--- src/rtl/jtag_pkg.sv ---
// Shared JTAG definitions: TAP state encoding, default opcodes and the
// all-ones BYPASS decode rule used by every block on the JTAG path.
package jtag_pkg;

  localparam logic [3:0] TLR    = 4'd0;
  localparam logic [3:0] RTI    = 4'd1;
  localparam logic [3:0] SEL_DR = 4'd2;
  localparam logic [3:0] CAP_DR = 4'd3;
  localparam logic [3:0] SH_DR  = 4'd4;
  localparam logic [3:0] EX1_DR = 4'd5;
  localparam logic [3:0] PA_DR  = 4'd6;
  localparam logic [3:0] EX2_DR = 4'd7;
  localparam logic [3:0] UPD_DR = 4'd8;
  localparam logic [3:0] SEL_IR = 4'd9;
  localparam logic [3:0] CAP_IR = 4'd10;
  localparam logic [3:0] SH_IR  = 4'd11;
  localparam logic [3:0] EX1_IR = 4'd12;
  localparam logic [3:0] PA_IR  = 4'd13;
  localparam logic [3:0] EX2_IR = 4'd14;
  localparam logic [3:0] UPD_IR = 4'd15;

  localparam logic [3:0] DEFAULT_IDCODE_OPCODE = 4'h1;
  localparam logic [3:0] DEFAULT_USER_OPCODE   = 4'h8;

  typedef enum logic [1:0] {
    INSTR_BYPASS = 2'd0,
    INSTR_IDCODE = 2'd1,
    INSTR_USER   = 2'd2
  } instr_e;

  // True when the low w bits of v are all ones (the BYPASS opcode).
  function automatic logic is_all_ones(input logic [7:0] v, input int unsigned w);
    logic ones;
    ones = 1'b1;
    for (int unsigned i = 0; i < 8; i++) begin
      if (i < w && !v[i]) ones = 1'b0;
    end
    return ones;
  endfunction

endpackage

--- src/rtl/tap_fsm.sv ---
// 16-state IEEE 1149.1 TAP controller; exposes current and next state so the
// core can act on Test_logic_reset entry in the same edge.
module tap_fsm
  import jtag_pkg::*;
(
  input  logic       TCLK,
  input  logic       TRST,
  input  logic       TMS,
  output logic [3:0] STATE,
  output logic [3:0] next_state
);

  logic [3:0] state_q;

  always_comb begin
    next_state = TLR;
    case (state_q)
      TLR:     next_state = TMS ? TLR    : RTI;
      RTI:     next_state = TMS ? SEL_DR : RTI;
      SEL_DR:  next_state = TMS ? SEL_IR : CAP_DR;
      CAP_DR:  next_state = TMS ? EX1_DR : SH_DR;
      SH_DR:   next_state = TMS ? EX1_DR : SH_DR;
      EX1_DR:  next_state = TMS ? UPD_DR : PA_DR;
      PA_DR:   next_state = TMS ? EX2_DR : PA_DR;
      EX2_DR:  next_state = TMS ? UPD_DR : SH_DR;
      UPD_DR:  next_state = TMS ? SEL_DR : RTI;
      SEL_IR:  next_state = TMS ? TLR    : CAP_IR;
      CAP_IR:  next_state = TMS ? EX1_IR : SH_IR;
      SH_IR:   next_state = TMS ? EX1_IR : SH_IR;
      EX1_IR:  next_state = TMS ? UPD_IR : PA_IR;
      PA_IR:   next_state = TMS ? EX2_IR : PA_IR;
      EX2_IR:  next_state = TMS ? UPD_IR : SH_IR;
      UPD_IR:  next_state = TMS ? SEL_DR : RTI;
      default: next_state = TLR;
    endcase
  end

  always_ff @(posedge TCLK or posedge TRST) begin
    if (TRST) state_q <= TLR;
    else      state_q <= next_state;
  end

  assign STATE = state_q;

endmodule

--- src/rtl/jtag_tap_core.sv ---
// JTAG test access port: TAP controller, instruction register, BYPASS and
// IDCODE data registers, falling-edge TDO retiming and user DR strobes.
module jtag_tap_core
  import jtag_pkg::*;
#(
  parameter int unsigned          IR_WIDTH      = 4,
  parameter logic [31:0]          IDCODE_VALUE  = 32'h1234_5677,
  parameter logic [IR_WIDTH-1:0]  IDCODE_OPCODE = IR_WIDTH'(DEFAULT_IDCODE_OPCODE),
  parameter logic [IR_WIDTH-1:0]  USER_OPCODE   = IR_WIDTH'(DEFAULT_USER_OPCODE)
) (
  input  logic                TCLK,
  input  logic                TRST,
  input  logic                TMS,
  input  logic                TDI,
  output logic                TDO,
  output logic                TDO_EN,
  output logic [3:0]          STATE,
  output logic [IR_WIDTH-1:0] IR,
  output logic                USER_SEL,
  output logic                USER_CAPTURE,
  output logic                USER_SHIFT,
  output logic                USER_UPDATE,
  input  logic                USER_TDO
);

  localparam logic [IR_WIDTH-1:0] IR_CAPTURE = IR_WIDTH'(2'b01);

  logic [3:0]          state;
  logic [3:0]          state_d;
  logic [IR_WIDTH-1:0] ir_sr;
  logic [IR_WIDTH-1:0] ir_q;
  logic                bypass_q;
  logic [31:0]         idcode_q;
  logic                dr_tdo;
  logic                tdo_q;
  logic                tdo_en_q;
  instr_e              instr;

  tap_fsm u_fsm (
    .TCLK       (TCLK),
    .TRST       (TRST),
    .TMS        (TMS),
    .STATE      (state),
    .next_state (state_d)
  );

  always_ff @(posedge TCLK or posedge TRST) begin
    if (TRST) begin
      ir_sr <= IR_CAPTURE;
    end else if (state == CAP_IR) begin
      ir_sr <= IR_CAPTURE;
    end else if (state == SH_IR) begin
      ir_sr <= {TDI, ir_sr[IR_WIDTH-1:1]};
    end
  end

  // Entering Test_logic_reset by TMS restores IDCODE on that same edge.
  always_ff @(posedge TCLK or posedge TRST) begin
    if (TRST) begin
      ir_q <= IDCODE_OPCODE;
    end else if (state_d == TLR) begin
      ir_q <= IDCODE_OPCODE;
    end else if (state == UPD_IR) begin
      ir_q <= ir_sr;
    end
  end

  always_comb begin
    instr = INSTR_BYPASS;
    if (is_all_ones(8'(ir_q), IR_WIDTH)) instr = INSTR_BYPASS;
    else if (ir_q == IDCODE_OPCODE)      instr = INSTR_IDCODE;
    else if (ir_q == USER_OPCODE)        instr = INSTR_USER;
  end

  always_ff @(posedge TCLK or posedge TRST) begin
    if (TRST) begin
      bypass_q <= 1'b0;
    end else if (instr == INSTR_BYPASS) begin
      if (state == CAP_DR)     bypass_q <= 1'b0;
      else if (state == SH_DR) bypass_q <= TDI;
    end
  end

  always_ff @(posedge TCLK or posedge TRST) begin
    if (TRST) begin
      idcode_q <= IDCODE_VALUE;
    end else if (instr == INSTR_IDCODE) begin
      if (state == CAP_DR)     idcode_q <= IDCODE_VALUE;
      else if (state == SH_DR) idcode_q <= {TDI, idcode_q[31:1]};
    end
  end

  always_comb begin
    dr_tdo = bypass_q;
    case (instr)
      INSTR_IDCODE: dr_tdo = idcode_q[0];
      INSTR_USER:   dr_tdo = USER_TDO;
      default:      dr_tdo = bypass_q;
    endcase
  end

  // TDO is valid only while TDO_EN is high; both retimed to the falling edge.
  always_ff @(negedge TCLK or posedge TRST) begin
    if (TRST) begin
      tdo_q    <= 1'b0;
      tdo_en_q <= 1'b0;
    end else begin
      tdo_en_q <= (state == SH_DR) || (state == SH_IR);
      if (state == SH_IR)      tdo_q <= ir_sr[0];
      else if (state == SH_DR) tdo_q <= dr_tdo;
      else                     tdo_q <= 1'b0;
    end
  end

  assign TDO          = tdo_q;
  assign TDO_EN       = tdo_en_q;
  assign STATE        = state;
  assign IR           = ir_q;
  assign USER_SEL     = (instr == INSTR_USER);
  assign USER_CAPTURE = USER_SEL && (state == CAP_DR);
  assign USER_SHIFT   = USER_SEL && (state == SH_DR);
  assign USER_UPDATE  = USER_SEL && (state == UPD_DR);

endmodule

--- config.mk ---
export PLATFORM = ihp-sg13g2
export DESIGN_NAME = jtag_tap_core
export DESIGN_NICKNAME = d
export VERILOG_FILES = /design/src/rtl/jtag_pkg.sv /design/src/rtl/tap_fsm.sv /design/src/rtl/jtag_tap_core.sv
export SDC_FILE = /design/constraint.sdc
export NUM_CORES = 1
export LEC_CHECK = 0
export ABC_AREA = 1
export BUFFER_PORTS_ARGS = -buffer_cell sg13g2_buf_2
export CAP_MARGIN = 20
export CELL_PAD_IN_SITES_DETAIL_PLACEMENT = 1
export CELL_PAD_IN_SITES_GLOBAL_PLACEMENT = 2
export CORE_ASPECT_RATIO = 1.1
export CORE_UTILIZATION = 39
export CTS_CLUSTER_DIAMETER = 40
export CTS_CLUSTER_SIZE = 4
export DETAILED_ROUTE_END_ITERATION = 7
export MAX_ROUTING_LAYER = Metal4
export PLACE_DENSITY_LB_ADDON = 0.1
export SLEW_MARGIN = 20
export SYNTH_ARGS = -nofsm -noshare
export SYNTH_HDL_FRONTEND = slang
export SYNTH_HIERARCHICAL = 1
export SYNTH_SLANG_ARGS = --single-unit
--- constraint.sdc ---
create_clock -name TCLK -period 1.55 [get_ports TCLK]
set_clock_uncertainty 0.2 [all_clocks]
set_input_delay 0.31 -clock TCLK [delete_from_list [all_inputs] [get_ports TCLK]]
set_output_delay 0.31 -clock TCLK [all_outputs]
set_load 0.01 [all_outputs]
# [After elaboration in Yosys (flattened, before gate mapping)]
# Cells that the tools add are included.
[word_totals] out_inout_bits=14 elab_cells=72 regBits=47
[classes] mux=31 n_eq_ne=19 n_reduce_logical=15
[op_table] cell="32-bit 2-to-1 mux" count=2
[op_table] cell="4-bit one-hot mux with 12 select lines" count=1
[op_table] cell="4-bit == test (second input constant)" count=9
[op_table] cell="4-bit 2-to-1 mux" count=8
[op_table] cell="4-bit by 3-bit == test with 1-bit output (second input constant)" count=4
[op_table] cell="2-bit 2-to-1 mux" count=6
[op_table] cell="1-bit 2-to-1 mux" count=11
[op_table] cell="4-bit by 1-bit == test with 1-bit output (second input constant)" count=2
[op_table] cell="4-bit by 2-bit == test with 1-bit output (second input constant)" count=2
[op_table] cell="4-bit logical NOT" count=2
[op_table] cell="3-bit 2-to-1 mux" count=2
[op_table] cell="2-bit nonzero test" count=3
[op_table] cell="2-bit AND reduction" count=2
[op_table] cell="2-bit OR reduction" count=2
[op_table] cell="1-bit logical AND" count=3
[op_table] cell="3-bit OR reduction" count=1
[op_table] cell="2-bit by 1-bit == test with 1-bit output (second input constant)" count=1
[op_table] cell="2-bit == test (second input constant)" count=1
[op_table] cell="2-bit logical NOT" count=1
[op_table] cell="1-bit one-hot mux with 2 select lines" count=1
[op_table] cell="1-bit logical OR" count=1

# [Longest topological paths before layout]
# Gate-level depths: netlist of the first run.
[depth] depth_word=9 mapped_depth=14 depth_no_buf=14

# [Modules after synthesis]
# Netlist of the first run, hierarchy kept.
[by_module_without_submodules] module="jtag_tap_core" instances=1 seq_area_each_um2=2106.5 area_per_inst_um2=3721.3 cells_per_inst=223
[by_module_without_submodules] module="tap_fsm" instances=1 seq_area_each_um2=196.0 area_per_inst_um2=611.5 cells_per_inst=55

==> reports/qor.yml, run 1 <==
dr_wl_metal4_um: 26
reg2reg_depth: 7
die_y_um: 146
hold_viol: 0
via_count: 1950
pre_cts_ws_ns: -0.209
cp_slowest_cell: "dfrbpq_1"
final_core_util: 0.488
cts_sinks: 47
area_growth_pct: 18.9
cts_tree: "built"
grt_first_pass_wirelength_um: 12100
ys_ff_latch: 47
synth_commonest_cells: "nand2_1 (78), dfrbpq_1 (47), o21ai_1 (43), inv_1 (25), nand2b_1 (19)"
synth_ff_type: "dfrbpq_1"
taps: 0
holdWs_ns: 0.0787
worst_slew_pin_slew_ns: 0.225
wirelength_metal2_um: 4490
critical_path_arrival_ns: 1.27
setup_slack_ns: -0.230
synth.top_cells.by_area: "dfrbpq_1 (53%), nand2_1 (13%), o21ai_1 (9.0%), buf_16 (4.2%), nand2b_1 (4.0%)"
power_leakage_nw: 326
critPathLaunchType: "flip-flop"
wl_per_cell_um: 20.4
max_cap_viol_count: 0
globalRouteOverflowTotal: 0
antenna_found_initial: 0
crit_path_max_fanout: 1
routed_wirelength_um: 7540
yosysWarningCount: 4
required_ns: 1.04
yosysSeqAreaShare: 0.531
synth_cells: 278
yosysTopAreaCell: "dfrbpq_1"
maxSlewViolCount: 0
grtUsagemetal2: 0.138
p_per_area_nw_per_um2: 914
fillers: 778
syn_avg_cell_area_um2: 15.6
fin_cells: 369
cp_top_family: "flip-flops"
cts_root_buf: "buf_4"
ant_nets: 0
hold_path.class: "in -> reg"
setup_viol: 7
num-nets-final: 369
synth_nets: 283
gp_congestion: 0.611
layout-drive-gt1-share: 0.233
drv_fanout: 0
violations: "setup timing"
grt_pass1_vias: 2124
cts.htree.levels: 3
power_mw: 4.71
viasPerCell: 5.28
clkLatencyLatePin_ns: 0.24
cts.path.max_buffers: 2
dp_cells: 342
route.detailed.drc: 0
path_clk_slew_ns: 0.05
drt_pass1_iterations: 4
ys_types: 18
grtUsageTotal: 0.0743
hpwl_um: 5540
critPathKind: "reg -> out"
grt_util_metal4: 0
port_buffers: 18
numCtsBuffers: 9
worst-path-stages: 1
status: "finished with violations"
vdd_drop_max_mv: 5.43
yosysTopAreaCellShare: 0.531
die_area_um2: 19700
grt_util_metal3: 0.0828
antennaDiodeCount: 0
grt_start_max_net_pins: 9
rows: 28
die_w_um: 135
core_area_um2: 10600
initial_utilization: 0.410
placed_area_um2: 4670
grt_busiest_layer: "Metal2"
postCtsHoldBufs: 0
synth_area_um2: 4330
crit_buf_inv: 1
max_slew_margin: 0.910
wl_metal3_um: 3020
synth_most_common_cell: "nand2_1"
final_cell_area_um2: 5150
endpoint_kind: "output pin"
path_cells: "buf_2"
rsz0062_at_grt: "true"
slowest_delay_ns: 0.18
min_delay_path_depth: 3
pin_count: 19
setup_tns_ns: -0.664
ff2ff_setup_slack_ns: -0.15
drt_iter0_markers: 77
[flip-flops by register name, indices dropped and copies added (netlist names)]
signal / cells
bypass_q: 1
idcode_q: 32
ir_sr: 4
TDO_EN: 1
TDO: 1
IR: 4
u_fsm/STATE: 4
[logic make-up after synthesis]
kind of cell / count (synthesis) / synth area share
AOI/OAI and AO/OA: 48 / 0.101
buffers and inverters: 39 / 0.102
DFF: 47 / 0.531
and+or+nand+nor: 144 / 0.266
[timing repair]
action | CTS | global route
resized for setup | 15 | 36
pin swaps | 4 | 16
setup buffers | 3 | 8
setup endpoints to repair | 11 | 11
[power by group]
part | switching [mW] | internal [mW]
sequential | 0.154 | 2.36
combinational | 0.906 | 0.733
clock | 0.289 | 0.263
[layout make-up]
cell class / instances / area (um2) / area share
Clock buffer: 15 / 174 / 0.0338
Sequential cell: 47 / 2310 / 0.449
Clock inverter: 3 / 16.3 / 0.00317
Timing Repair Buffer: 85 / 789 / 0.153
Inverter: 27 / 181 / 0.0352
Multi-Input combinational cell: 192 / 1680 / 0.326
[cell usage in the layout, fill, tap and decap left out]
cell       n
buf_1     56
and2_1     1
buf_2     25
nand3_1    9
nand2b_1  18
buf_8      6
dfrbpq_1  41
nor2_1    11
nor2b_1    2
nand2b_2   1
inv_2      5
inv_1     23
dfrbpq_2   6
nor3_2     4
nor2_2     7
a21oi_1    5
o21ai_1   43
nand2_2   16
inv_8      2
nor2b_2    1
nand2_1   68
buf_4     13
nor3_1     6
[worst paths after layout]
path / startpoint / end
setup / recovery: TDO_EN / TDO_EN
hold / removal: TDI / ir_sr[3]
setup reg to reg: IR[1] / TDO
hold reg to reg: idcode_q[31] / idcode_q[31]
max in group asynchronous: TRST / TDO_EN
min in group asynchronous: TRST / u_fsm/STATE[1]
[routing by layer]
layer | vias to the layer above | part of all wire
Metal4 | 0 | 0.0034
Metal1 | 1090 | -
Metal3 | 8 | 0.40
Metal5 | - | 0
Metal2 | 852 | 0.60
No activity file was read; power rests on OpenSTA's default activity.
==> run 2: changes to the inputs <==
--- a/config.mk
+++ b/config.mk
@@ -11,7 +11,7 @@
 export CELL_PAD_IN_SITES_DETAIL_PLACEMENT = 1
 export CELL_PAD_IN_SITES_GLOBAL_PLACEMENT = 2
 export CORE_ASPECT_RATIO = 1.1
-export CORE_UTILIZATION = 39
+export CORE_UTILIZATION = 36
 export CTS_CLUSTER_DIAMETER = 40
 export CTS_CLUSTER_SIZE = 4
 export DETAILED_ROUTE_END_ITERATION = 7
==> constraint.sdc (replaced) <==
create_clock -name TCLK -period 1.53 [get_ports TCLK]
set_clock_uncertainty 0.2 [all_clocks]
set_input_delay 0.306 -clock TCLK [delete_from_list [all_inputs] [get_ports TCLK]]
set_output_delay 0.306 -clock TCLK [all_outputs]
set_load 0.01 [all_outputs]
==> reports/qor.yml, run 2 (same netlist as run 1, synthesis figures left out) <==
status: "finished with violations"
violations: "setup timing"
critPathLaunchType: "flip-flop"
grtUsagemetal2: 0.133
reg2reg_depth: 7
rows: 30
rsz0062_at_grt: "true"
grt_pass1_vias: 2199
final_common_cell: "nand2_1"
taps: 0
port_buffers: 18
gp_congestion: 0.608
layout-drive-gt1-share: 0.228
largest_register: "idcode_q"
power_mw: 4.77
via_count: 1978
pre_cts_ws_ns: -0.235
route.detailed.drc: 0
cts.path.max_buffers: 2
path_clk_slew_ns: 0.05
placed_area_um2: 4700
viasPerCell: 5.32
hpwl_um: 5490
r2r_end: "TDO"
endpoint_kind: "output pin"
p_per_area_nw_per_um2: 929
globalRouteOverflowTotal: 0
crit-reg2reg-launch: "IR[3]"
final_cell_area_um2: 5140
grt_busiest_layer: "Metal2"
critPathKind: "reg -> out"
grt_util_metal4: 0
routed_wirelength_um: 7350
cts_root_buf: "buf_4"
holdPathEnd: "ir_sr[3]"
drt_iter0_markers: 57
path_cells: "buf_2"
multi_input_area_um2: 1670
numCtsBuffers: 9
fillers: 863
antennaDiodeCount: 0
crit_path_max_fanout: 1
crit_buf_inv: 1
wl_per_cell_um: 19.8
vdd_drop_max_mv: 12.3
num-nets-final: 372
maxSlewViolCount: 0
grt_first_pass_wirelength_um: 12400
area_growth_pct: 18.6
grt_start_max_net_pins: 9
worst_slew_pin_slew_ns: 0.240
worst-path-stages: 1
grtUsageTotal: 0.0724
required_ns: 1.02
largest_register_ffs: 32
cts_sinks: 47
setup_viol: 4
die_area_um2: 20900
grt_util_metal3: 0.0811
setup_tns_ns: -0.740
slowest_delay_ns: 0.18
hp-start: "TDI"
pin_count: 19
min_delay_path_depth: 3
setup_slack_ns: -0.245
die_y_um: 150
fin_cells: 372
final_core_util: 0.435
drv_fanout: 0
die_w_um: 140
ff2ff_setup_slack_ns: -0.14
cts_tree: "built"
hold_path.class: "in -> reg"
critical_path_arrival_ns: 1.27
ant_nets: 0
antenna_found_initial: 0
final_cell_mix: "nand2_1 (69), buf_1 (58), o21ai_1 (43)"
hold_viol: 0
clkLatencyLatePin_ns: 0.23
cp_slowest_cell: "dfrbpq_1"
seqCellArea_um2: 2310
dp_cells: 345
holdWs_ns: 0.0588
cts.htree.levels: 3
max_cap_viol_count: 0
core_area_um2: 11800
initial_utilization: 0.367
max_slew_margin: 0.904
drt_pass1_iterations: 4
power_leakage_nw: 409
cp_top_family: "flip-flops"
## run 2: where the power goes
part,internal (mW),switching (mW)
logic,0.752,0.910
clock network,0.266,0.287
registers,2.40,0.160
## run 2: final cells by class
type,count,area share
Clock buffer,15,0.0339
Clock inverter,3,0.00318
Sequential cell,47,0.450
Timing Repair Buffer,88,0.154
Inverter,27,0.0332
Multi-Input combinational cell,192,0.325
## run 2: timing repair
action,4_1_cts,5_1_grt
endpoints found under the hold margin,0,0
gates resized for setup,10,27
pin swaps,1,3
setup buffers,3,7
setup endpoints to repair,11,13
hold buffers,0,0
## run 2: per-layer routing
metal,part of all wire,wire [um],up-vias
Metal5,0,0,-
Metal4,0.0058,43,0
Metal3,0.44,3200,8
Metal2,0.56,4110,869
Metal1,-,-,1101
## run 2: how the worst max path moves through the flow
| stage | from | to | slack (ns) |
|---|---|---|---|
| 2_1_floorplan | u_fsm/STATE[2] | TDO | -0.15 |
| 3_3_place_gp | USER_TDO | TDO | -0.22 |
| 3_5_place_dp | USER_TDO | TDO | -0.23 |
| 4_1_cts | TDO | TDO | -0.26 |
| 5_1_grt | TDO | TDO | -0.30 |
| 6_report | TDO | TDO | -0.25 |
==> run 3: changes to the inputs <==
--- a/config.mk
+++ b/config.mk
@@ -6,7 +6,7 @@
 export NUM_CORES = 1
 export LEC_CHECK = 0
 export ABC_AREA = 1
-export BUFFER_PORTS_ARGS = -buffer_cell sg13g2_buf_2
+export BUFFER_PORTS_ARGS = -buffer_cell sg13g2_buf_4
 export CAP_MARGIN = 20
 export CELL_PAD_IN_SITES_DETAIL_PLACEMENT = 1
 export CELL_PAD_IN_SITES_GLOBAL_PLACEMENT = 2
==> reports/qor.yml, run 3 (same netlist as run 1, synthesis figures left out) <==
setup_slack_ns: -0.240
max_slew_margin: 0.909
ant_nets: 0
cp_slowest_cell: "dfrbpq_2"
placed_area_um2: 4910
pre_cts_ws_ns: -0.235
grt_pass1_vias: 2308
final_cell_mix: "nand2_1 (75), buf_1 (64), o21ai_1 (43)"
cts.htree.levels: 3
worst_slew_pin_slew_ns: 0.227
power_mw: 5.09
final_core_util: 0.463
endpoint_kind: "output pin"
globalRouteOverflowTotal: 0
cts_tree: "built"
status: "finished with violations"
taps: 0
grtUsageTotal: 0.0771
initial_utilization: 0.367
area_growth_pct: 26.2
seqCellArea_um2: 2310
grt_first_pass_wirelength_um: 13300
drt_iter0_markers: 84
largest_register_ffs: 32
final_cell_area_um2: 5470
crit_path_max_fanout: 1
hold_viol: 0
maxSlewViolCount: 0
pin_count: 19
required_ns: 1.02
port_buffers: 18
antenna_found_initial: 0
power_leakage_nw: 393
antennaDiodeCount: 0
dr_wl_metal4_um: 8
drv_fanout: 0
viasPerCell: 5.35
path_cells: "buf_8"
layout-drive-gt1-share: 0.228
die_w_um: 140
gp_congestion: 0.609
cts.path.max_buffers: 2
cts_sinks: 47
wirelength_metal2_um: 4490
route.detailed.drc: 0
fillers: 844
critPathKind: "reg -> out"
critPathLaunchType: "flip-flop"
setup_tns_ns: -0.971
wl_per_cell_um: 20.2
core_area_um2: 11800
via_count: 2066
clkLatencyLatePin_ns: 0.23
ff2ff_setup_slack_ns: -0.16
setup_viol: 10
num-nets-final: 386
cp_top_family: "flip-flops"
drt_pass1_iterations: 4
critical_path_arrival_ns: 1.26
hold_path.class: "in -> reg"
die_y_um: 150
rows: 30
largest_register: "idcode_q"
hpwl_um: 5660
numCtsBuffers: 9
multi_input_area_um2: 1650
vdd_drop_max_mv: 16.1
max_cap_viol_count: 0
slowest_delay_ns: 0.20
p_per_area_nw_per_um2: 931
violations: "setup timing"
routed_wirelength_um: 7780
grt_start_max_net_pins: 9
cts_root_buf: "buf_4"
path_clk_slew_ns: 0.05
wl_metal3_um: 3280
die_area_um2: 20900
postCtsHoldBufs: 0
final_common_cell: "nand2_1"
rsz0062_at_grt: "true"
crit_buf_inv: 1
## run 3: where the power goes
part	switching (mW)	total [mW]	internal, mW
Combinational	0.960	1.96	1.00
Sequential	0.170	2.57	2.40
Clock	0.293	0.560	0.267
## run 3: final timing paths
check	start	to	cells past startpoint
max	TDO_EN	TDO_EN	1
min	TDI	ir_sr[3]	3
max reg2reg	IR[0]	TDO	7
min reg2reg	idcode_q[15]	idcode_q[15]	2
max in group asynchronous	TRST	TDO	2
min in group asynchronous	TRST	u_fsm/STATE[2]	2
## run 3: layout make-up
| class | instances | area share |
|---|---|---|
| timing repair buffer | 102 | 0.209 |
| multi-input combinational | 192 | 0.303 |
| inverter | 27 | 0.0305 |
| clock inverter | 3 | 0.00299 |
| sequential | 47 | 0.423 |
| clock buffer | 15 | 0.0319 |
## run 3: repair_timing
action	in CTS	in global routing
gates resized for setup	15	26
setup endpoints to repair	11	39
pin swaps	2	15
setup buffers	5	14
## run 3: stage by stage
stage,hold WS (ns),std cells
floorplan,0.0618,278
global placement,0.0753,351
detailed placement,0.0788,351
CTS,0.0392,373
global route,0.0382,386
finish,0.0497,386
## run 3: metal layers
metal   part of all wire  track usage
Metal2              0.58        0.146
Metal4            0.0010            0
Metal5                 0            -
Metal3              0.42       0.0830
